File: src/rtl/alarm_controller.sv
// rtl/alarm_controller.sv - alarm scheduler for the 24-hour timekeeper
//
// Holds an alarm time, compares it with the running time and sequences
// disarmed / armed / ringing / snooze, driving a 1 s on / 1 s off buzzer.
//
// Ports:
//   i_clock_24        system clock, all logic on posedge
//   i_reset           synchronous active-high reset
//   i_tick_1hz        one-cycle pulse per second from the timekeeper
//   i_hours/minutes/seconds   current time (0-23 / 0-59 / 0-59)
//   i_set_hour_inc    pulse: alarm hour +1 (wraps 23->0)
//   i_set_minute_inc  pulse: alarm minute +1 (wraps 59->0, no carry)
//   i_arm_toggle      pulse: toggle armed/disarmed
//   i_snooze          pulse: snooze a ringing alarm
//   i_dismiss         pulse: stop ringing/snooze, stay armed
//   o_alarm_hours/minutes     stored alarm time
//   o_armed           1 in every state except disarmed
//   o_ringing         1 only while ringing
//   o_snooze_active   1 only while snoozing
//   o_buzzer          buzzer enable
module alarm_controller #(
  parameter int SNOOZE_SECS       = 300,
  parameter int RING_TIMEOUT_SECS = 600
) (
  input  logic       i_clock_24,
  input  logic       i_reset,
  input  logic       i_tick_1hz,
  input  logic [4:0] i_hours,
  input  logic [5:0] i_minutes,
  input  logic [5:0] i_seconds,
  input  logic       i_set_hour_inc,
  input  logic       i_set_minute_inc,
  input  logic       i_arm_toggle,
  input  logic       i_snooze,
  input  logic       i_dismiss,
  output logic [4:0] o_alarm_hours,
  output logic [5:0] o_alarm_minutes,
  output logic       o_armed,
  output logic       o_ringing,
  output logic       o_snooze_active,
  output logic       o_buzzer
);

  localparam logic [11:0] SNOOZE_LOAD = 12'(SNOOZE_SECS);
  localparam logic [11:0] RING_LAST   = 12'(RING_TIMEOUT_SECS - 1);

  typedef enum logic [1:0] {
    ST_DISARMED = 2'd0,
    ST_ARMED    = 2'd1,
    ST_RINGING  = 2'd2,
    ST_SNOOZE   = 2'd3
  } state_t;

  state_t      r_state;
  logic [4:0]  r_alarm_hours;
  logic [5:0]  r_alarm_minutes;
  logic [11:0] r_ring_cnt;
  logic [11:0] r_snooze_cnt;
  logic        r_match_prev;
  logic        r_armed;
  logic        r_ringing;
  logic        r_snooze_active;
  logic        r_buzzer;

  state_t      w_next_state;
  logic [4:0]  w_next_alarm_hours;
  logic [5:0]  w_next_alarm_minutes;
  logic [11:0] w_next_ring_cnt;
  logic [11:0] w_next_snooze_cnt;
  logic        w_next_match_prev;
  logic        w_match;
  logic        w_trigger;
  logic        w_edit_ok;

  always_comb begin
    w_next_state         = r_state;
    w_next_alarm_hours   = r_alarm_hours;
    w_next_alarm_minutes = r_alarm_minutes;
    w_next_ring_cnt      = r_ring_cnt;
    w_next_snooze_cnt    = r_snooze_cnt;

    w_match   = (i_hours == r_alarm_hours) && (i_minutes == r_alarm_minutes) &&
                (i_seconds == 6'd0);
    w_trigger = w_match && !r_match_prev;
    w_edit_ok = (r_state == ST_DISARMED) || (r_state == ST_ARMED);

    if (w_edit_ok && i_set_hour_inc) begin
      w_next_alarm_hours = (r_alarm_hours == 5'd23) ? 5'd0 : r_alarm_hours + 5'd1;
    end
    if (w_edit_ok && i_set_minute_inc) begin
      w_next_alarm_minutes = (r_alarm_minutes == 6'd59) ? 6'd0 : r_alarm_minutes + 6'd1;
    end

    // An accepted edit pretends the match was already true, so moving the
    // alarm onto the current time cannot fire it.
    w_next_match_prev = (w_edit_ok && (i_set_hour_inc || i_set_minute_inc)) ? 1'b1 : w_match;

    case (r_state)
      ST_DISARMED: begin
        if (i_arm_toggle) w_next_state = ST_ARMED;
      end
      ST_ARMED: begin
        if (i_arm_toggle) begin
          w_next_state = ST_DISARMED;
        end else if (w_trigger) begin
          w_next_state    = ST_RINGING;
          w_next_ring_cnt = 12'd0;
        end
      end
      ST_RINGING: begin
        if (i_arm_toggle) begin
          w_next_state = ST_DISARMED;
        end else if (i_dismiss) begin
          w_next_state = ST_ARMED;
        end else if (i_snooze) begin
          w_next_state      = ST_SNOOZE;
          w_next_snooze_cnt = SNOOZE_LOAD;
        end else if (i_tick_1hz) begin
          if (r_ring_cnt == RING_LAST) w_next_state = ST_ARMED;
          else w_next_ring_cnt = r_ring_cnt + 12'd1;
        end
      end
      ST_SNOOZE: begin
        if (i_arm_toggle) begin
          w_next_state = ST_DISARMED;
        end else if (i_dismiss) begin
          w_next_state = ST_ARMED;
        end else if (i_tick_1hz) begin
          if (r_snooze_cnt == 12'd1) begin
            w_next_state    = ST_RINGING;
            w_next_ring_cnt = 12'd0;
          end else begin
            w_next_snooze_cnt = r_snooze_cnt - 12'd1;
          end
        end
      end
      default: w_next_state = ST_DISARMED;
    endcase
  end

  always_ff @(posedge i_clock_24) begin
    if (i_reset) begin
      r_state         <= ST_DISARMED;
      r_alarm_hours   <= 5'd0;
      r_alarm_minutes <= 6'd0;
      r_ring_cnt      <= 12'd0;
      r_snooze_cnt    <= 12'd0;
      r_match_prev    <= 1'b1;
      r_armed         <= 1'b0;
      r_ringing       <= 1'b0;
      r_snooze_active <= 1'b0;
      r_buzzer        <= 1'b0;
    end else begin
      r_state         <= w_next_state;
      r_alarm_hours   <= w_next_alarm_hours;
      r_alarm_minutes <= w_next_alarm_minutes;
      r_ring_cnt      <= w_next_ring_cnt;
      r_snooze_cnt    <= w_next_snooze_cnt;
      r_match_prev    <= w_next_match_prev;
      // Status flags decode the next state so they line up with it exactly.
      r_armed         <= (w_next_state != ST_DISARMED);
      r_ringing       <= (w_next_state == ST_RINGING);
      r_snooze_active <= (w_next_state == ST_SNOOZE);
      r_buzzer        <= (w_next_state == ST_RINGING) && !w_next_ring_cnt[0];
    end
  end

  assign o_alarm_hours   = r_alarm_hours;
  assign o_alarm_minutes = r_alarm_minutes;
  assign o_armed         = r_armed;
  assign o_ringing       = r_ringing;
  assign o_snooze_active = r_snooze_active;
  assign o_buzzer        = r_buzzer;

endmodule

File: config.mk
export PLATFORM = asap7
export DESIGN_NAME = alarm_controller
export DESIGN_NICKNAME = d
export VERILOG_FILES = /design/src/rtl/alarm_controller.sv
export SDC_FILE = /design/constraint.sdc
export NUM_CORES = 1
export LEC_CHECK = 0
export BUFFER_PORTS_ARGS = -buffer_cell BUFx3_ASAP7_75t_R
export CAP_MARGIN = 0
export CORE_ASPECT_RATIO = 0.7
export CORE_UTILIZATION = 40
export CORNER = BC
export CTS_CLUSTER_SIZE = 28
export DETAILED_ROUTE_END_ITERATION = 10
export PLACE_DENSITY = 0.69
export SYNTH_ARGS = -nofsm -noshare
export SYNTH_HDL_FRONTEND = slang
export SYNTH_SLANG_ARGS = --single-unit
File: constraint.sdc
# times in ps, capacitances in fF
create_clock -name i_clock_24 -period 220 [get_ports i_clock_24]
set_input_delay 22 -clock i_clock_24 [delete_from_list [all_inputs] [get_ports i_clock_24]]
set_output_delay 22 -clock i_clock_24 [all_outputs]
set_load 2 [all_outputs]
# Word-level counts from Yosys, hierarchy flattened
# Cells that the tools add are included.
# Widths: inputs -> output; s select.
# totals
ff_bits	42
word_cells	93
output_inout_bits	15
# op_classes
reduce_logical	19
n_eq_ne	24
addsub	4
mux	35
# op_table
operator	n
$mux 12	18
$pmux 12 s3	1
$ne 2x2->1 const B	13
$mux 2	12
$pmux 12 s2	1
$add 12x1->12 const B	1
$eq 12x1->1 const B	1
$eq 12x10->1 const B	1
$reduce_and 12->1	1
$sub 12x1->12 const B	1
$eq 2x2->1 const B	4
$pmux 2 s4	1
$reduce_and 8->1	1
$logic_and 1x1->1	7
$add 6x1->6 const B	1
$eq 6x6->1	1
$eq 6x6->1 const B	1
$logic_not 6->1	1
$mux 6	1
$add 5x1->5 const B	1
$eq 5x5->1	1
$eq 5x5->1 const B	1
$mux 5	1
$reduce_bool 2->1	2
6 further kinds	8

# Depth between registers and ports, before layout
# Gate-level depths: netlist of run 1.
# depth
word_depth	9
depth_mapped	8
depth_no_buf	7

# Worst setup path after synthesis of run 1
# Ideal clock, no wire load.
# synth_path
path_type	register -> register
startpoint	reg r_ring_cnt[0]
endpoint	reg r_ring_cnt[1]
t_arrival_ps	230.2
n_path_buf	1
path_slack_ps	-25.5
required_ps	204.8
path_stages_with_launch	8
period_less_slack_ps	245.5
path_cell_list	DFFHQNx1 > OR4x1 > OR5x1 > OA21x2 > OA211x2 > BUFx6f > AOI21x1 > AND3x2
# synth_between
elab_chain_cells	7
word_cells_on_any_way	10
# synth_lines
element	line_no	text
from (decl)	57	logic [11:0] r_ring_cnt;
from (signal assigned)	157	r_ring_cnt <= w_next_ring_cnt;
$add 12x1->12	120	else w_next_ring_cnt = r_ring_cnt + 12'd1;
$mux 12	119	if (r_ring_cnt == RING_LAST) w_next_state = ST_ARMED;
$mux 12	118	end else if (i_tick_1hz) begin
$mux 12	115	end else if (i_snooze) begin
$mux 12	113	end else if (i_dismiss) begin
$mux 12	111	if (i_arm_toggle) begin
$pmux 12 s3	98	case (r_state)
# Parallel ways exist; a longest one is shown, timed or not. The select of a mux whose other input is x is not followed.
# A chain may end at the register's enable or synchronous reset.

# Worst setup path in the final report of run 1
# layout_path
startpoint	reg r_alarm_hours[2] (netlist: o_alarm_hours[2])
endpoint	reg r_buzzer (netlist: o_buzzer)
# layout_between
elab_chain_cells	9
word_cells_on_any_way	13
# layout_lines
element	line_no	text
from (decl)	55	logic [4:0] r_alarm_hours;
from (signal assigned)	155	r_alarm_hours <= w_next_alarm_hours;
$eq 5x5->1 (*)	82	w_match = (i_hours == r_alarm_hours) && (i_minutes == r_alarm_minutes) &&
$logic_and 1x1->1 (*) (2 in series)	82	
$logic_and 1x1->1 (*)	84	w_trigger = w_match && !r_match_prev;
$mux 2 / $mux 12 (equally long branches)	105	end else if (w_trigger) begin
$mux 2 / $mux 12 (equally long branches)	103	if (i_arm_toggle) begin
$pmux 2 s4 / $pmux 12 s3 (equally long branches)	98	
$eq 2x2->1 / $logic_not 1->1 (equally long branches)	164	r_buzzer <= (w_next_state == ST_RINGING) && !w_next_ring_cnt[0];
$logic_and 1x1->1 (*)	164	
to (signal assigned)	164	
to (decl)	63	logic r_buzzer;
# Mark *: on every way between the ends. The rest lies on a longest branch, timed or not. The select of a mux whose other input is x is not followed.

==> results.md, run 1 <==
* Prevailing post-synth register cell: DFFHQNx1
* Synth-to-layout area growth at 25.4%
* Worst slew pin tran at 47.0 ps
* Post-Place Cell Area at 46.1 um^2
* Final period utilization at 1.00
* M4 usage at 0.0248
* First-pass GRT wire length at 1.26 mm
* Fraction of layout cells with a size suffix above 1 at 0.459
* Num rows at 29
* Pre-CTS WS at -2.66 ps
* Most numerous cell in the Yosys netlist: DFFHQNx1
* Via Count at 3035
* Internal power at 0.442 mW
* Max Cap Viol at 0
* Tmin final at 220 ps
* Synth top area share at 0.324
* Crit path required time at 255 ps
* Most frequent CP cell: OR4x1
* Tot GR Track Use at 0.0719
* Grt M3 use at 0.116
* Gr ovfl total at 0
* Yosys cell types at 33
* Initial Util at 0.418
* Combinational Power Share at 0.153
* CTS buffer count at 5
* Synthesis Warnings at 1
* Lkg Pwr at 34.0 nW
* CP Class: flip-flop to flip-flop
* CTS tree: done
* GR Layer Usage M2 at 0.191
* Crit path max fanout at 4
* Peak supply drop at 4720 uV
* Final #Nets at 403
* Post-Syn Nets at 324
* Gr busiest metal: M2
* Endpoint class of the critical path: flip-flop
* RePlAce Congestion at 0.560
* Worst EP arrival at 255 ps
* Flops & latches, synth at 42
* Design area at 47.5 um^2
* Clock Power Share at 0.341
* Core area at 90.5 um^2
* Max-slew violations at 0
* Ant. Diodes at 0
* Crit-path max cell delay at 51 ps
* H-tree lvl count at 2
* Total wire length at 796 um
* Worst Hold End: o_alarm_minutes[0]$_SDFFE_PP0P_
* Skew-Pair Late Insertion Delay at 43 ps
* RSZ-0062 raised after global routing: true
* Fill cells at 473
* Biggest area consumer among synthesized cells: DFFHQNx1
* Post-Synthesis Cell Area at 37.9 um^2
* Max Fclk at 4540 MHz
* WL per Instance at 1.82 um
* Crit-path leading delay family: simple AND/OR/NAND/NOR gates
* Worst-path clk slew at 20 ps
* Hold path depth at 4
* DRT iter0 DRCs at 25
* Hold Path Class: input port to flip-flop
* Worst path bufs/invs at 1
* Seq pwr share at 0.506
* Dpl hpwl at 633 um
* Die width at 13.6 um
* Setup Buffers After CTS at 0
* Post-synthesis area per instance at 0.127 um^2
* Slew margin rel. at 0.853
* Critical path's slowest cell: DFFHQNx1
* Endpoints failing hold at 0
* Worst-path cell chain: AO211x2 -> OR4x1 -> OR5x1 -> OR4x1 -> AO21x2 -> INVx2 -> AND3x1
* Pwr Density at 12300 nW/um^2
* Commonest cells in the netlist: 42 x DFFHQNx1, 38 x INVx1, 18 x NOR2x1, 16 x XNOR2x2, 15 x AND4x1
* Largest net degree at the start of global routing at 15
* Root buf cell: BUFx4
* Post-DRT Antenna Nets at 0
* Final Skew at 2.96 ps
* R2r setup slk at -0.3 ps
* Worst setup SP type: flip-flop
* DRT Pass-1 Iters at 3
* Cell count of the worst reg-to-reg path at 7
* Post-Synthesis Cells at 299
* Reg2reg end: o_buzzer$_SDFF_PP0_
* FF-to-FF Start: o_alarm_hours[2]$_SDFFE_PP0P_
* Io pins at 40
* Port buffer count at 39
* DR vias/cell at 6.95
* Seq/Total Area, Yosys at 0.324
* Sink Count at 42
* Status: finished, violations left
* Deepest clock path buffer count at 2
* Violated checks: negative setup slack
* Area contributors post-synth: DFFHQNx1 32%, XNOR2x2 6.8%, INVx1 4.4%, NOR2x1 4.2%, AND4x1 4.0%
* Vias in the first global route at 2705
* Total die area at 138 um^2
* Setup violations, final at 2
* Remaining DRCs at 0
* Die height at 10.1 um
* Sw frac at 0.243
* Min-Delay Startpoint: i_set_minute_inc
* Switching power at 0.142 mW
* Share of flip-flops with an asynchronous set or reset at 0
* Final WS setup at -0.287 ps
==> worst min-delay path, cell delays in order <==
cell and delay [ps]:
BUFx3 10, NAND2x1 10, NAND2x1 7, AND3x1 11
==> logic make-up (layout without fill, tap and decap cells) <==
| family | after synthesis | count (layout) | share of synthesized area |
|---|---|---|---|
| compound gates | 59 | 59 | 0.188 |
| buf+inv | 49 | 129 | 0.0666 |
| simple gates | 126 | 126 | 0.325 |
| xor+xnor | 23 | 23 | 0.0975 |
| flops | 42 | 42 | 0.324 |
==> placed cells by master, fill, tap and decap left out, types with 10 or more instances in the layout <==
master and n:
AND2x2 12, AND3x1 12, AND4x1 15, AO21x1 13, BUFx3 78, DFFHQNx1 37
INVx1 38, NAND2x1 12, NOR2x1 18, OA21x2 12, OR3x1 11, OR4x1 10
XNOR2x2 16
==> worst max-delay path by stage <==
stage                                          startpoint                     endpoint  slack, ps  depth (start not counted)
after global routing        o_alarm_hours[4]$_SDFFE_PP0P_  r_ring_cnt[10]$_SDFFE_PP0P_         -5                          6
after CTS                 o_alarm_minutes[5]$_SDFFE_PP0P_   r_ring_cnt[2]$_SDFFE_PP0P_        0.2                          7
after floorplan                  r_ring_cnt[0]$_SDFF_PP0_   r_ring_cnt[1]$_SDFFE_PP0P_        -17                          7
after global placement      o_alarm_hours[4]$_SDFFE_PP0P_          o_buzzer$_SDFF_PP0_       -0.6                          7
after detailed placement  o_alarm_minutes[5]$_SDFFE_PP0P_   r_ring_cnt[2]$_SDFFE_PP0P_         -3                          7
final                       o_alarm_hours[2]$_SDFFE_PP0P_          o_buzzer$_SDFF_PP0_       -0.3                          7
==> flip-flops by register name, indices dropped and copies added, names as in the netlist <==
name / flops
o_armed: 1
o_alarm_hours: 5
r_snooze_cnt: 12
o_buzzer: 1
r_state: 2
o_snooze_active: 1
r_ring_cnt: 12
o_alarm_minutes: 6
o_ringing: 1
r_match_prev: 1
==> cell type report <==
cell class,count,area (um^2),area share
multi-input cells,208,23.5,0.494
flip-flops and latches,42,12.3,0.260
repair buffers,82,7.33,0.155
inverters,39,1.72,0.0363
well taps,58,1.69,0.0356
clock buffers,8,0.933,0.0197
==> through the flow <==
stage	util	hold slack, ps	power, mW	TNS (ps)	instances
2_1_floorplan	-	30.5	0.358	-150	299
4_1_cts	0.520	6.07	0.585	0	437
5_1_grt	0.524	5.78	0.595	-15.4	437
6_report	0.524	6.85	0.583	-0.476	437
3_3_place_gp	0.509	42.4	0.393	-0.964	428
3_5_place_dp	0.509	43.7	0.394	-7.81	428
==> repair_timing <==
| action | in CTS | in global routing |
|---|---|---|
| hold buffers | 1 | 0 |
| setup endpoints to repair | 0 | 12 |
| endpoints found under the hold margin | 5 | 0 |
| gates resized for setup | 0 | 3 |
==> power by group through the flow <==
stage	Combinational, mW	Sequential [mW]	Clock (mW)
finish	0.0893	0.295	0.199
global route	0.0927	0.295	0.207
CTS	0.0884	0.295	0.201
detailed placement	0.0878	0.306	0
global placement	0.0872	0.306	0
floorplan	0.0512	0.307	0
==> per-layer routing <==
metal | share of wire | wire length [um]
M2 | 0.46 | 366
M3 | 0.40 | 319
M4 | 0.094 | 75
M5 | 0.044 | 35
M6 | 0 | 0
M7 | 0 | 0
No activity file was read; power rests on OpenSTA's default activity.
==> run 2: changes to the inputs <==
- CORE_ASPECT_RATIO: 0.7 -> 0.8
- SLEW_MARGIN: not set -> 40
==> run 2 against run 1 <==
Net effect:
- the run still ends with negative setup slack unresolved
- final cell count rose by 1.4%
- highest routed layer unchanged
- critical path type unchanged
- flip-flop and latch count did not move
- clock power fell by 7%
- clock skew fell by 0.75 ps
- cell area rose by 0.46%
- sequential share of layout area fell by 0.12 points
- clock-buffer cell count did not move
- sequential power barely moved
- worst setup slack got worse by 0.73 ps
- total power fell by 2.5%
==> results.md, run 2 (synthesis gave the netlist of run 1 again) <==
* DR vias/cell at 6.75 (-2.8%)
* RSZ-0062 raised after global routing: true
* Post-Place Cell Area at 45.9 um^2 (-0.51%)
* Total wire length at 790 um (-0.75%)
* Dpl hpwl at 611 um (-3.6%)
* Final #Nets at 405 (+0.50%)
* Peak supply drop at 4480 uV (-5.2%)
* Die height at 10.7 um (+5.5%)
* Commonest non-fill, non-tap cell in the layout: BUFx3
* Critical path's slowest cell: DFFHQNx1
* Skew-Pair Late Insertion Delay at 43 ps (about the same)
* Die width at 12.9 um (-5.5%)
* Design area at 47.7 um^2 (+0.46%)
* Tot GR Track Use at 0.0732 (+0.00128)
* Endpoints failing hold at 0 (unchanged)
* Worst setup SP type: flip-flop
* Largest net degree at the start of global routing at 13 (-2)
* Post-DRT Antenna Nets at 0 (unchanged)
* Via Count at 2990 (-1.5%)
* Lkg Pwr at 34.3 nW (+0.94%)
* Endpoint class of the critical path: flip-flop
* Final Skew at 2.21 ps (-0.749 ps)
* Root buf cell: BUFx4
* Tmin final at 221 ps (+0.729 ps)
* Crit path required time at 256 ps (about the same)
* Crit path max fanout at 3 (-1)
* DRT iter0 DRCs at 65 (+160%)
* Switching power at 0.142 mW (+0.36%)
* Max Fclk at 4520 MHz (-0.33%)
* Initial Util at 0.419 (about the same)
* CTS tree: done
* Max-slew violations at 0 (unchanged)
* DRT Pass-1 Iters at 4 (+1)
* CP Class: flip-flop to flip-flop
* H-tree lvl count at 2 (unchanged)
* Combinational Power Share at 0.156 (+0.003)
* Synth-to-layout area growth at 26.0%
* Final WS setup at -1.02 ps (-0.729 ps)
* Num rows at 31 (+6.9%)
* Worst slew pin tran at 44.6 ps (-2.44 ps)
* Status: finished, violations left
* Core area at 90.4 um^2 (about the same)
* Remaining DRCs at 0 (unchanged)
* Vias in the first global route at 2861 (+5.8%)
* Sink Count at 42 (unchanged)
* Most frequent cells in the layout: 80 x BUFx3, 38 x INVx1, 37 x DFFHQNx1
* Final period utilization at 1.00 (+0.00331)
* Most frequent CP cell: OR4x1
* Crit-path leading delay family: simple AND/OR/NAND/NOR gates
* WL per Instance at 1.78 um (-2.1%)
* Worst EP arrival at 257 ps (+2 ps)
* Io pins at 40 (unchanged)
* Violated checks: negative setup slack
* Post-layout util at 0.527 (+0.00293)
* Gr ovfl total at 0 (unchanged)
* Sw frac at 0.250 (+0.00710)
* Worst-path cell chain: XNOR2x2 -> OR4x1 -> OR5x1 -> OR4x1 -> AO21x2 -> INVx2 -> AND3x1
* Hold Path Class: input port to flip-flop
* Seq pwr share at 0.518 (+0.012)
* Fraction of layout cells with a size suffix above 1 at 0.462 (+0.00284)
* Total die area at 138 um^2 (-0.27%)
* Clock Power Share at 0.325 (-0.016)
* Internal power at 0.427 mW (-3.4%)
* Pwr Density at 11900 nW/um^2 (-2.9%)
* Worst path bufs/invs at 1 (unchanged)
* CTS buffer count at 5 (unchanged)
* First-pass GRT wire length at 1.29 mm (+2.7%)
* Crit-path max cell delay at 46 ps (-5 ps)
* Port buffer count at 39 (unchanged)
* Slew margin rel. at 0.861 (+0.00763)
* Max Cap Viol at 0 (unchanged)
* Hold WS at 5.34 ps (-1.51 ps)
* Ant. Diodes at 0 (unchanged)
* RePlAce Congestion at 0.546 (-2.6%)
* Deepest clock path buffer count at 2 (unchanged)
* Worst-path clk slew at 18 ps (-2 ps)
* R2r setup slk at -1 ps (about the same)
* Setup violations, final at 1 (-1)
[run 2: timing repair]
item,CTS,global route
hold buffers,1,0
setup endpoints to repair,6,15
resized for setup,0,3
endpoints found under the hold margin,5,0
setup buffers,2,4
pin swaps,2,5
[run 2: path summary, 6_finish.rpt]
kind                                  from                         end  cells after the start
max          o_alarm_hours[4]$_SDFFE_PP0P_         o_buzzer$_SDFF_PP0_                      7
min                                i_reset       r_state[1]$_SDFF_PP0_                      3
max reg2reg  o_alarm_hours[4]$_SDFFE_PP0P_         o_buzzer$_SDFF_PP0_                      7
min reg2reg     r_ring_cnt[4]$_SDFFE_PP0P_  r_ring_cnt[4]$_SDFFE_PP0P_                      2
[run 2: final cells by class]
cell class              count  area [um^2]
multi-input cells         208         23.5
well taps                  62         1.81
clock buffers               8        0.860
fillers                   488         42.7
flip-flops and latches     42         12.3
repair buffers             84         7.51
inverters                  39         1.72
[run 2: power by group through the flow]
stage | clock network, mW | logic, mW | registers [mW]
finish | 0.185 | 0.0888 | 0.295
global route | 0.195 | 0.0923 | 0.295
CTS | 0.187 | 0.0879 | 0.295
detailed placement | 0 | 0.0872 | 0.306
global placement | 0 | 0.0866 | 0.306
floorplan | 0 | 0.0512 | 0.307
[run 2: metal layers]
metal,vias up,GRT usage,routed length (um)
M7,-,0,0
M2,1593,0.173,340
M1,1224,-,-
M6,0,0,0
M4,14,0.0349,85
M3,159,0.132,348
M5,0,0.0179,15
[run 2: tightest hold or removal path: cells and delay by family]
kind	cells	cell delay, ps
compound gates	1	16
buf+inv	2	21
[run 2: stage by stage]
stage,TNS (ps),setup slack (ps),cells,power [mW]
finish,-1.02,-1.02,443,0.569
global route,-17.4,-5.18,443,0.582
CTS,-1.12,-1.12,439,0.570
detailed placement,-35.7,-4.92,428,0.393
global placement,-16.7,-4.80,428,0.393
floorplan,-150,-17.2,299,0.358
==> run 3: changes to the inputs <==
- clock period: 220 -> 190 ps (I/O delays scaled with it)
==> run 3 against run 2 <==
Net effect:
- the run still ends with negative setup slack unresolved
- clock power is 40% higher
- sequential share of layout area is 2.3 points lower
- clock-buffer cell count is 1 lower
- final cell count is 9.9% higher
==> results.md, run 3 (synthesis gave the netlist of run 1 again) <==
* DR vias/cell at 6.57 (-2.6%)
* Worst-path clk slew at 20 ps (+2 ps)
* Worst Hold End: o_alarm_minutes[4]$_SDFFE_PP0P_
* Hold path depth at 3 (unchanged)
* Crit path from: o_alarm_hours[4]$_SDFFE_PP0P_
* Most frequent CP cell: OR4x1
* Skew-Pair Late Insertion Delay at 43 ps (about the same)
* Sink Count at 42 (unchanged)
* Status: finished, violations left
* Combinational Power Share at 0.165 (+0.009)
* Total wire length at 830 um (+5.1%)
* Final #Nets at 449 (+11%)
* CP Class: flip-flop to flip-flop
* Endpoints failing hold at 0 (unchanged)
* Crit path max fanout at 3 (unchanged)
* Sw frac at 0.239 (-0.0110)
* Post-DRT Antenna Nets at 0 (unchanged)
* Worst path bufs/invs at 1 (unchanged)
* Final period utilization at 1.16 (+0.154)
* Critical path's slowest cell: DFFHQNx1
* RSZ-0062 raised after global routing: true
* CTS buffer count at 5 (unchanged)
* FF-to-FF Start: o_alarm_hours[4]$_SDFFE_PP0P_
* Pwr Density at 13700 nW/um^2 (+15%)
* Max Cap Viol at 0 (unchanged)
* Cell count of the worst reg-to-reg path at 7 (unchanged)
* Final Skew at 3.74 ps (+1.52 ps)
* Total die area at 138 um^2 (unchanged)
* Tot GR Track Use at 0.0761 (+0.00291)
* Lkg Pwr at 39.9 nW (+16%)
* Switching power at 0.172 mW (+21%)
* Gr ovfl total at 0 (unchanged)
* DRT Pass-1 Iters at 3 (-1)
* Tmin final at 220 ps (-0.808 ps)
* Max-slew violations at 0 (unchanged)
* Violated checks: negative setup slack
* CTS tree: done
* Crit-path leading delay family: simple AND/OR/NAND/NOR gates
* Worst setup SP type: flip-flop
* Dpl hpwl at 648 um (+6.2%)
* WL per Instance at 1.70 um (-4.4%)
* Num rows at 31 (unchanged)
* R2r setup slk at -30 ps (-29 ps)
* Internal power at 0.547 mW (+28%)
* Largest net degree at the start of global routing at 14 (+1)
* Worst slew pin tran at 36.9 ps (-7.60 ps)
* Max Fclk at 4540 MHz (+0.37%)
* Worst EP arrival at 253 ps (-4 ps)
* Slew margin rel. at 0.885 (+0.0238)
* Reg2reg end: o_snooze_active$_SDFF_PP0_
* Io pins at 40 (unchanged)
* Die width at 12.9 um (unchanged)
* Fraction of layout cells with a size suffix above 1 at 0.536 (+0.0745)
* Post-layout util at 0.580 (+0.0527)
* Via Count at 3202 (+7.1%)
* Synth-to-layout area growth at 38.6%
* Crit-path max cell delay at 47 ps (about the same)
* Core area at 90.4 um^2 (unchanged)
* Hold Path Class: input port to flip-flop
* Deepest clock path buffer count at 2 (unchanged)
* Root buf cell: BUFx4
* Die height at 10.7 um (unchanged)
* Min-Delay Startpoint: i_reset
* Setup violations, final at 27 (+26)
* Endpoint class of the critical path: flip-flop
* Remaining DRCs at 0 (unchanged)
* Vias in the first global route at 3028 (+5.8%)
* Peak supply drop at 9400 uV (+110%)
* Worst-path cell chain: XNOR2x2 -> OR4x1 -> OR5x1 -> OR4x1 -> AO21x2 -> BUFx3 -> NOR2x1
* Final WS setup at -30.2 ps (-29.2 ps)
* Most frequent cells in the layout: 120 x BUFx3, 37 x INVx1, 36 x DFFHQNx1
* Commonest non-fill, non-tap cell in the layout: BUFx3
* Port buffer count at 39 (unchanged)
* DRT iter0 DRCs at 44 (-32%)
* First-pass GRT wire length at 1.35 mm (+4.5%)
* Ant. Diodes at 0 (unchanged)
* Pre-CTS WS at -37.2 ps (-32.3 ps)
* WL M2 at 361 um (+6.2%)
* M4 WL post-DR at 83 um (-2.4%)
* Detail Route M3 WL at 373 um (+7.2%)
* H-tree lvl count at 2 (unchanged)
* Clock Power Share at 0.361 (+0.036)
* Initial Util at 0.419 (unchanged)
* Seq pwr share at 0.475 (-0.043)
* Crit path required time at 223 ps (-33 ps)
* RePlAce Congestion at 0.536 (-1.8%)
run 3: cell types whose count changed in the layout (fill, tap and decap cells not counted), sizes merged:
cell | before | now
BUF | 92 | 135
INV | 39 | 40
run 3: cell type report:
cell class / count / area [um^2]
Clock buffer: 7 / 1.02
Inverter: 39 / 1.75
Clock inverter: 1 / 0.0729
Multi-Input combinational cell: 208 / 23.9
Timing Repair Buffer: 128 / 11.6
Tap cell: 62 / 1.81
Sequential cell: 42 / 12.3
Fill cell: 446 / 38.0
run 3: repair_timing:
item / in CTS / in global routing
setup endpoints to repair: 28 / 28
resized for setup: 6 / 5
endpoints found under the hold margin: 5 / 0
hold buffers: 1 / 0
pin swaps: 21 / 23
gates cloned: 1 / 0
setup buffers: 6 / 8
run 3: power by group through the flow:
| stage | logic (mW) | clock network (mW) | registers (mW) |
|---|---|---|---|
| floorplan | 0.0601 | 0 | 0.356 |
| global placement | 0.112 | 0 | 0.354 |
| detailed placement | 0.113 | 0 | 0.354 |
| CTS | 0.117 | 0.261 | 0.341 |
| global route | 0.123 | 0.271 | 0.341 |
| finish | 0.118 | 0.259 | 0.341 |
run 3: worst register-to-register path: stages (launching register included):
cell and delay [ps]:
DFFHQNx1 47, XNOR2x2 29, OR4x1 26, OR5x1 40, OR4x1 28, AO21x2 20
BUFx3 15, NOR2x1 8
run 3: worst max path at each step:
stage | endpoint | slack (ps) | cells past startpoint
6_report | o_snooze_active$_SDFF_PP0_ | -30 | 7
5_1_grt | r_ring_cnt[11]$_SDFFE_PP0P_ | -34 | 7
4_1_cts | o_buzzer$_SDFF_PP0_ | -31 | 7
3_5_place_dp | o_buzzer$_SDFF_PP0_ | -37 | 7
3_3_place_gp | o_buzzer$_SDFF_PP0_ | -35 | 7
2_1_floorplan | r_ring_cnt[1]$_SDFFE_PP0P_ | -47 | 7
run 3: metal layers:
| metal | up-vias | share of wire | GRT usage |
|---|---|---|---|
| M2 | 1688 | 0.43 | 0.180 |
| M6 | 0 | 0 | 0 |
| M4 | 11 | 0.10 | 0.0303 |
| M1 | 1311 | - | - |
| M5 | 0 | 0.012 | 0.0129 |
| M7 | - | 0 | 0 |
| M3 | 192 | 0.45 | 0.146 |
run 3: per-stage QoR:
stage | setup TNS [ps] | power (mW) | hold WS [ps] | instance area, um^2 | std cells
6_report | -503 | 0.719 | 1.64 | 52.4 | 487
2_1_floorplan | -683 | 0.416 | 27.5 | 38.4 | 299
5_1_grt | -613 | 0.735 | 2.22 | 52.4 | 487
4_1_cts | -507 | 0.719 | 0.766 | 51.5 | 479
3_3_place_gp | -572 | 0.466 | 39.7 | 49.2 | 463
3_5_place_dp | -602 | 0.467 | 39.6 | 49.2 | 463
